--- src/rtl/hazard_stall_ctrl.sv ---
// Pipeline hazard/stall controller: load-use interlock, branch flush, memory-wait freeze,
// memory timeout detection and a saturating stall-cycle counter.
module hazard_stall_ctrl #(
    parameter int unsigned XLEN     = 32,
    parameter int unsigned LOAD_LAT = 1,
    parameter int unsigned TIMEOUT  = 64,
    parameter int unsigned CNT_W    = 32
) (
    input  logic             clk,
    input  logic             rst_n,
    input  logic [XLEN-1:0]  instr_id,
    input  logic [XLEN-1:0]  instr_ex,
    input  logic             uses_rs1_id,
    input  logic             uses_rs2_id,
    input  logic [1:0]       wb_sel_ex,
    input  logic             reg_wr_en_ex,
    input  logic             mispredict_ex,
    input  logic             dmem_req_mem,
    input  logic             dmem_ready,
    input  logic             perf_clr,
    output logic             pc_write,
    output logic             if_id_we,
    output logic             if_id_flush,
    output logic             id_ex_bubble,
    output logic             pipe_freeze,
    output logic             mem_timeout,
    output logic [CNT_W-1:0] stall_count
);

    localparam int unsigned   TW      = $clog2(TIMEOUT + 1);
    localparam logic [3:0]    LuInit  = 4'(LOAD_LAT - 1);
    localparam logic [TW-1:0] TmrMax  = TW'(TIMEOUT);
    localparam logic [TW-1:0] TmrLast = TW'(TIMEOUT - 1);

    typedef enum logic [1:0] {StRun, StLuStall, StMemWait} state_e;

    state_e           state_q, state_d, state_eff;
    logic [3:0]       lu_cnt_q, lu_cnt_d, lu_cnt_eff;
    logic [TW-1:0]    timer_q, timer_d;
    logic             mem_timeout_q, mem_timeout_d;
    logic [CNT_W-1:0] stall_count_q, stall_count_d;

    logic       freeze;
    logic       lu_hit;
    logic       lu_step;
    logic [4:0] rd_ex;
    logic [4:0] rs1_id;
    logic [4:0] rs2_id;
    logic       unused_instr;

    assign rd_ex  = instr_ex[11:7];
    assign rs1_id = instr_id[19:15];
    assign rs2_id = instr_id[24:20];
    assign unused_instr = ^{instr_id[XLEN-1:25], instr_id[14:0],
                            instr_ex[XLEN-1:12], instr_ex[6:0]};

    assign freeze = dmem_req_mem && !dmem_ready;
    assign lu_hit = (wb_sel_ex == 2'b00) && reg_wr_en_ex && (rd_ex != 5'd0) &&
                    ((uses_rs1_id && (rd_ex == rs1_id)) || (uses_rs2_id && (rd_ex == rs2_id)));

    // While reset is held the outputs must look like RUN regardless of stored state.
    assign state_eff  = rst_n ? state_q : StRun;
    assign lu_cnt_eff = rst_n ? lu_cnt_q : 4'd0;

    always_comb begin
        pc_write     = 1'b1;
        if_id_we     = 1'b1;
        if_id_flush  = 1'b0;
        id_ex_bubble = 1'b0;
        pipe_freeze  = 1'b0;
        state_d      = state_eff;
        lu_cnt_d     = lu_cnt_eff;
        // Leaving MEM_WAIT with a pending count resumes the load-use stall in the same cycle.
        lu_step      = (state_eff == StLuStall) ||
                       ((state_eff == StMemWait) && (lu_cnt_eff != 4'd0));

        if (freeze) begin
            pc_write    = 1'b0;
            if_id_we    = 1'b0;
            pipe_freeze = 1'b1;
            state_d     = StMemWait;
        end else if (mispredict_ex) begin
            if_id_flush  = 1'b1;
            id_ex_bubble = 1'b1;
            lu_cnt_d     = 4'd0;
            state_d      = StRun;
        end else if (lu_step) begin
            pc_write     = 1'b0;
            if_id_we     = 1'b0;
            id_ex_bubble = 1'b1;
            if (lu_cnt_eff <= 4'd1) begin
                lu_cnt_d = 4'd0;
                state_d  = StRun;
            end else begin
                lu_cnt_d = lu_cnt_eff - 4'd1;
                state_d  = StLuStall;
            end
        end else if (lu_hit) begin
            pc_write     = 1'b0;
            if_id_we     = 1'b0;
            id_ex_bubble = 1'b1;
            if (LOAD_LAT > 1) begin
                lu_cnt_d = LuInit;
                state_d  = StLuStall;
            end else begin
                state_d  = StRun;
            end
        end else begin
            state_d = StRun;
        end
    end

    always_comb begin
        timer_d       = '0;
        mem_timeout_d = mem_timeout_q;
        if (freeze) begin
            timer_d = (timer_q == TmrMax) ? timer_q : timer_q + TW'(1);
            if (timer_q >= TmrLast) begin
                mem_timeout_d = 1'b1;
            end
        end
    end

    always_comb begin
        stall_count_d = stall_count_q;
        if (perf_clr) begin
            stall_count_d = '0;
        end else if (!pc_write && (stall_count_q != '1)) begin
            stall_count_d = stall_count_q + CNT_W'(1);
        end
    end

    always_ff @(posedge clk) begin
        if (!rst_n) begin
            state_q       <= StRun;
            lu_cnt_q      <= 4'd0;
            timer_q       <= '0;
            mem_timeout_q <= 1'b0;
            stall_count_q <= '0;
        end else begin
            state_q       <= state_d;
            lu_cnt_q      <= lu_cnt_d;
            timer_q       <= timer_d;
            mem_timeout_q <= mem_timeout_d;
            stall_count_q <= stall_count_d;
        end
    end

    assign mem_timeout = mem_timeout_q;
    assign stall_count = stall_count_q;

endmodule

--- config.mk ---
export PLATFORM = asap7
export DESIGN_NAME = hazard_stall_ctrl
export DESIGN_NICKNAME = d
export VERILOG_FILES = /design/src/rtl/hazard_stall_ctrl.sv
export SDC_FILE = /design/constraint.sdc
export NUM_CORES = 1
export LEC_CHECK = 0
export BUFFER_PORTS_ARGS = -buffer_cell BUFx2_ASAP7_75t_R
export CAP_MARGIN = 5
export CORE_ASPECT_RATIO = 1.2
export CORE_MARGIN = 1.2
export CORE_UTILIZATION = 54
export CORNER = TC
export DETAILED_ROUTE_END_ITERATION = 10
export PLACE_DENSITY = 0.87
export SKIP_CTS_REPAIR_TIMING = 1
export SLEW_MARGIN = 5
export SYNTH_ARGS = -nofsm -noshare
export SYNTH_HDL_FRONTEND = slang
export SYNTH_SLANG_ARGS = --single-unit
--- constraint.sdc ---
# times in ps, capacitances in fF
create_clock -name clk -period 785 [get_ports clk]
set_clock_uncertainty 5 [all_clocks]
set_input_delay 78.5 -clock clk [delete_from_list [all_inputs] [get_ports clk]]
set_output_delay 78.5 -clock clk [all_outputs]
set_load 10 [all_outputs]
Yosys cells after proc, flatten, opt, wreduce, memory -nomap -nowiden --
Index checks and enable logic that the tools add are counted.
Operators by class: add/subtract/negate cells 3, order comparisons 2, eq/ne operators 6, muxes and demuxes 21, bitwise gates (word level) 2, reduce and logical (&&, ||, !) cells 19
Operators with widths (number):
- 32-bit by 1-bit adder with 32-bit output, second input constant | 1
- 32-bit inequality test, second input constant | 1
- 4-bit two-way mux | 5
- 1-bit two-way mux | 12
- 5-bit equality test | 2
- 1-bit logical AND | 8
- 2-bit two-way mux | 4
- 7-bit by 1-bit adder with 7-bit output, second input constant | 1
- 7-bit equality test, second input constant | 1
- 7-bit by 6-bit greater-or-equal comparator with 1-bit output, second input constant | 1
- 5-bit nonzero test | 1
- 4-bit by 1-bit <= comparator with 1-bit output, second input constant | 1
- 2-bit AND reduction | 2
- 4-bit nonzero test | 1
- 4-bit OR reduction | 1
- 4-bit by 1-bit subtractor with 4-bit output, second input constant | 1
- 2-bit by 1-bit equality test with 1-bit output, second input constant | 1
- 2-bit equality test, second input constant | 1
- 1-bit logical NOT | 2
- 2-bit logical NOT | 1
- 1-bit logical OR | 2
- 1-bit inverter | 2
- 2-bit OR reduction | 1
Word-level totals: bits in registers 46, bits of input ports 75, output and inout port bits 38, word-level logic and storage cells 59

Logic depth before layout (Yosys ltp) --
depth after elaboration 10, depth in mapped cells 11, mapped depth without buffers 8

Worst setup path before layout --
No wires, ideal clock.
path kind in2out, start in rst_n, end out pc_write, arrival time 354.1 ps, required time 701.5 ps, setup slack 347.4 ps, cell stages on the path 10, buffers on the path 4, path through BUFx3 > INVx1 > NOR2x1 > OA211x2 > BUFx2 > AOI21x1 > NAND2x1 > INVx1 > BUFx3 > BUFx2
Between the ends: word-level cells in the longest chain between the ends 7, elaborated cells on any way between the ends 10, those cells by class eq/ne (2); mux (5); reduce/logical (3)
RTL lines:
- from (decl) | RTL line 10 | input logic rst_n,
- 2-bit two-way mux / 4-bit two-way mux (equally long branches) | RTL line 62, 63
- 2-bit equality test / 4-bit nonzero test (equally long branches) | RTL line 75 | ((state_eff == StMemWait) && (lu_cnt_eff != 4'd0));
- 1-bit logical AND | RTL line 75
- 1-bit logical OR (*) | RTL line 74 | lu_step = (state_eff == StLuStall) ||
- 1-bit two-way mux (*) (3 in series)
- to (decl) | RTL line 21 | output logic pc_write,
Mark *: on every way between the ends. The rest lies on a longest branch, timed or not.

Worst setup path in the final report --
start reg stall_count_q[0] (netlist: stall_count[0]), end reg stall_count_q[15] (netlist: stall_count[15])
Between the ends: word-level cells in the longest chain between the ends 2, elaborated cells on any way between the ends 3, those cells by class add/sub (1); eq/ne (1); reduce/logical (1)
RTL lines:
- from (decl) | RTL line 41 | logic [CNT_W-1:0] stall_count_q, stall_count_d;
- from (signal assigned) | RTL line 145 | stall_count_q <= stall_count_d;
- parallel branches: the longest is 2 deep, another holds 32-bit by 1-bit adder with 32-bit output
Several ways; the timed one is not identified. A chain may end at the register's enable or synchronous reset.

==> impl_results.md <==
* WL M3 at 327 um
* Sw frac at 0.2663
* Synth area leader: DFFHQNx1
* Crit path buffers/inverters at 0
* Gr usage total at 0.07308
* Flops & latches, synth at 46
* DRT antenna net count at 0
* Synth warn at 1
* Io pins at 113
* Logic pwr share at 0.114
* Number of antenna diodes at 0
* Final setup violation count at 0
* Final Slew Violations at 0
* Nets at 430
* Hold crit path type: input pin to flip-flop
* Total clock sinks at 46
* Flop pwr share at 0.576
* CP max stage cell: AO21x1
* Wire length on M2 at 261 um
* WL M4 at 66 um
* Sequential element share of the synthesized area at 0.3578
* Slowest stage delay, CP at 109 ps
* Worst VDD drop at 0.7673 mV
* Arr. time, crit path at 590 ps
* Grt ovf at 0
* Max clock buf depth at 2
* Net Switching at 31.93 uW
* Pin count of the biggest net entering global routing at 28
* DRT Pass-1 Iters at 4
* CTS root buf: BUFx2
* P_int at 87.93 uW
* Yosys top cell area share at 0.3578
* Die ar. at 115.3 sq um
* Area grow syn2layout at 16.06%
* Max Cap Viol at 0
* Rows at 33
* Total Routed Length at 674 um
* Post-Synthesis Cells at 298
* Htree depth at 2
* Input/output buffers at 63
* Via/cell ratio at 6.521
* Vias in the first global route at 2,689
* Final worst path period need at 539.1 ps
* Pwr per Cell Area at 2756 mW/mm^2
* Clock latency on the worst-skew pair at 58 ps
* Crit path kind: flip-flop to flip-flop
* RSZ-0062 raised after global routing: false
* Initial core utilization at 0.5565
* Worst EP required at 836 ps
* CTS tree: done
* CP Max Fanout at 27
* Outcome: finished clean
* Max frequency at 1855 MHz
* Count leader, synth: INVx1
* Final cell count without fillers at 422
* Clock-pin slew on the worst setup and hold paths at 47 ps
* RePlAce Congestion at 0.5435
* Residual DRC at 0
* Number of distinct library cells after synthesis at 33
* Crit path launch type: flip-flop
* Global-route wire length before repair at 1146 um
* Die Wd at 10.01 um
* DP HPWL at 531.6 um
* CP Capture Type: flip-flop
* Die height at 11.53 um
* Iter 0 DRT Violations at 46
* Placed Cells at 414
* Prevailing post-synth register cell: DFFHQNx1
* Avg Cell Area, Syn at 0.1258 sq um
* TNS Setup at 0 ps
* Routed len/inst at 1.597 um
* Placeable Area at 67.36 sq um
* Worst rel slew slack at 0.3079
* Post-Synthesis Cell Area at 37.49 sq um
* Slew @ Worst Pin at 221.5 ps
* Top cells by count, synth: INVx1 (54), DFFHQNx1 (46), OR3x1 (19)
* Synthesized Nets at 373
* Vias at 2,752
* Delay-heaviest family, CP: simple AND/OR/NAND/NOR gates
* Final period util at 0.6868
* Critical Path, Cell by Cell: OR4x1 -> OR3x1 -> OR3x2 -> NOR2x2 -> AO21x1 -> NOR3x1 -> OA21x2
* LEAKAGE at 38.96 nW
* Layout cell share with drive strength beyond 1 at 0.3904
* Final Hold Fails at 0
* Power share of the clock group at 0.310
* Synth top area cells: DFFHQNx1 (36%), INVx1 (6.3%), OAI21x1 (4.7%)
* CTS Buf Count at 5
* FFs w/ async S/R, synth at 0
## sequential cells by signal (all words and copies together) (netlist names)
register / cells
state_q: 2
stall_count: 32
mem_timeout: 1
lu_cnt_q: 4
timer_q: 7
## worst register-to-register path, delay by kind of cell, from the launching register on
kind,cells,stage delay [ps]
flops,1,78
simple gates,5,303
compound gates,2,151
## layer usage
layer | part of all wire | vias up | track usage
M7 | 0 | - | 0
M6 | 0 | 0 | 0
M5 | 0.027 | 0 | 0.01785
M4 | 0.098 | 26 | 0.03222
M3 | 0.49 | 142 | 0.1497
M2 | 0.39 | 1446 | 0.1547
M1 | - | 1138 | -
## power groups by stage
stage / Clock, mW / Combinational (mW) / Sequential, mW
floorplan: 0 / 0.0110 / 0.0723
finish: 0.0371 / 0.0137 / 0.0691
global placement: 0 / 0.0136 / 0.0724
detailed placement: 0 / 0.0137 / 0.0724
CTS: 0.0380 / 0.0138 / 0.0691
global route: 0.0396 / 0.0143 / 0.0691
## per-stage QoR
step                utilization  total power, mW  instance area (sq um)  hold WS, ps  worst slack [ps]
finish                   0.6459           0.1199                  43.51        45.97             245.9
global route             0.6459           0.1231                  43.51        44.27             229.3
CTS                      0.6459           0.1208                  43.51        45.05             250.1
detailed placement       0.6346          0.08611                  42.75        48.87             259.5
global placement         0.6346          0.08598                  42.75        48.00             264.2
floorplan                     -          0.08334                  37.49        46.68             347.4
## path summary, 6_finish.rpt
path	start	to	slack, ps	cells past startpoint
worst max-delay path	stall_count[0]	stall_count[15]	246	7
worst min-delay path	mispredict_ex	lu_cnt_q[3]	46	3
worst max register to register	stall_count[0]	stall_count[15]	246	7
worst min register to register	lu_cnt_q[3]	lu_cnt_q[3]	48	1
## placed cells by master, fill, tap and decap left out
master,synthesis,layout
AO211x2,1,1
AND4x1,8,8
XNOR2x2,8,8
XOR2x2,5,5
NAND2x1,6,6
AOI221x1,2,2
OR2x2,7,7
AND2x2,11,11
INVx3,0,1
BUFx2,8,68
AND3x1,16,16
OR3x1,19,19
NOR2x2,1,1
AO21x1,10,10
AOI211x1,4,4
OR3x2,1,1
AO22x1,3,3
AOI21x1,7,7
BUFx10,0,1
DFFHQNx1,46,46
OA31x2,1,1
OA211x2,14,14
NOR3x2,1,1
OR5x1,3,3
AO33x2,1,1
OA21x2,17,17
INVx6,0,1
NOR3x1,3,3
NOR2x1,6,6
INVx1,54,54
NAND3x1,1,1
OAI21x1,15,15
OR4x1,14,14
## final cells by class
type                            count  area [sq um]
Fill cell                         334         23.85
Tap cell                           66         1.925
Multi-Input combinational cell    185         20.46
Sequential cell                    46         13.41
Clock inverter                      2        0.1895
Clock buffer                        6        0.5686
Timing Repair Buffer               63         4.593
Inverter                           54         2.362
## cells by family (layout without fill, tap and decap cells)
| kind of cell | after synthesis | in the layout | synth area share |
|---|---|---|---|
| AO/OA/AOI/OAI | 75 | 75 | 0.2377 |
| XOR/XNOR | 13 | 13 | 0.05562 |
| buffers and inverters | 67 | 125 | 0.09646 |
| flip-flops | 46 | 46 | 0.3578 |
| AND/OR/NAND/NOR | 97 | 97 | 0.2524 |
No activity file was read; power rests on OpenSTA's default activity.
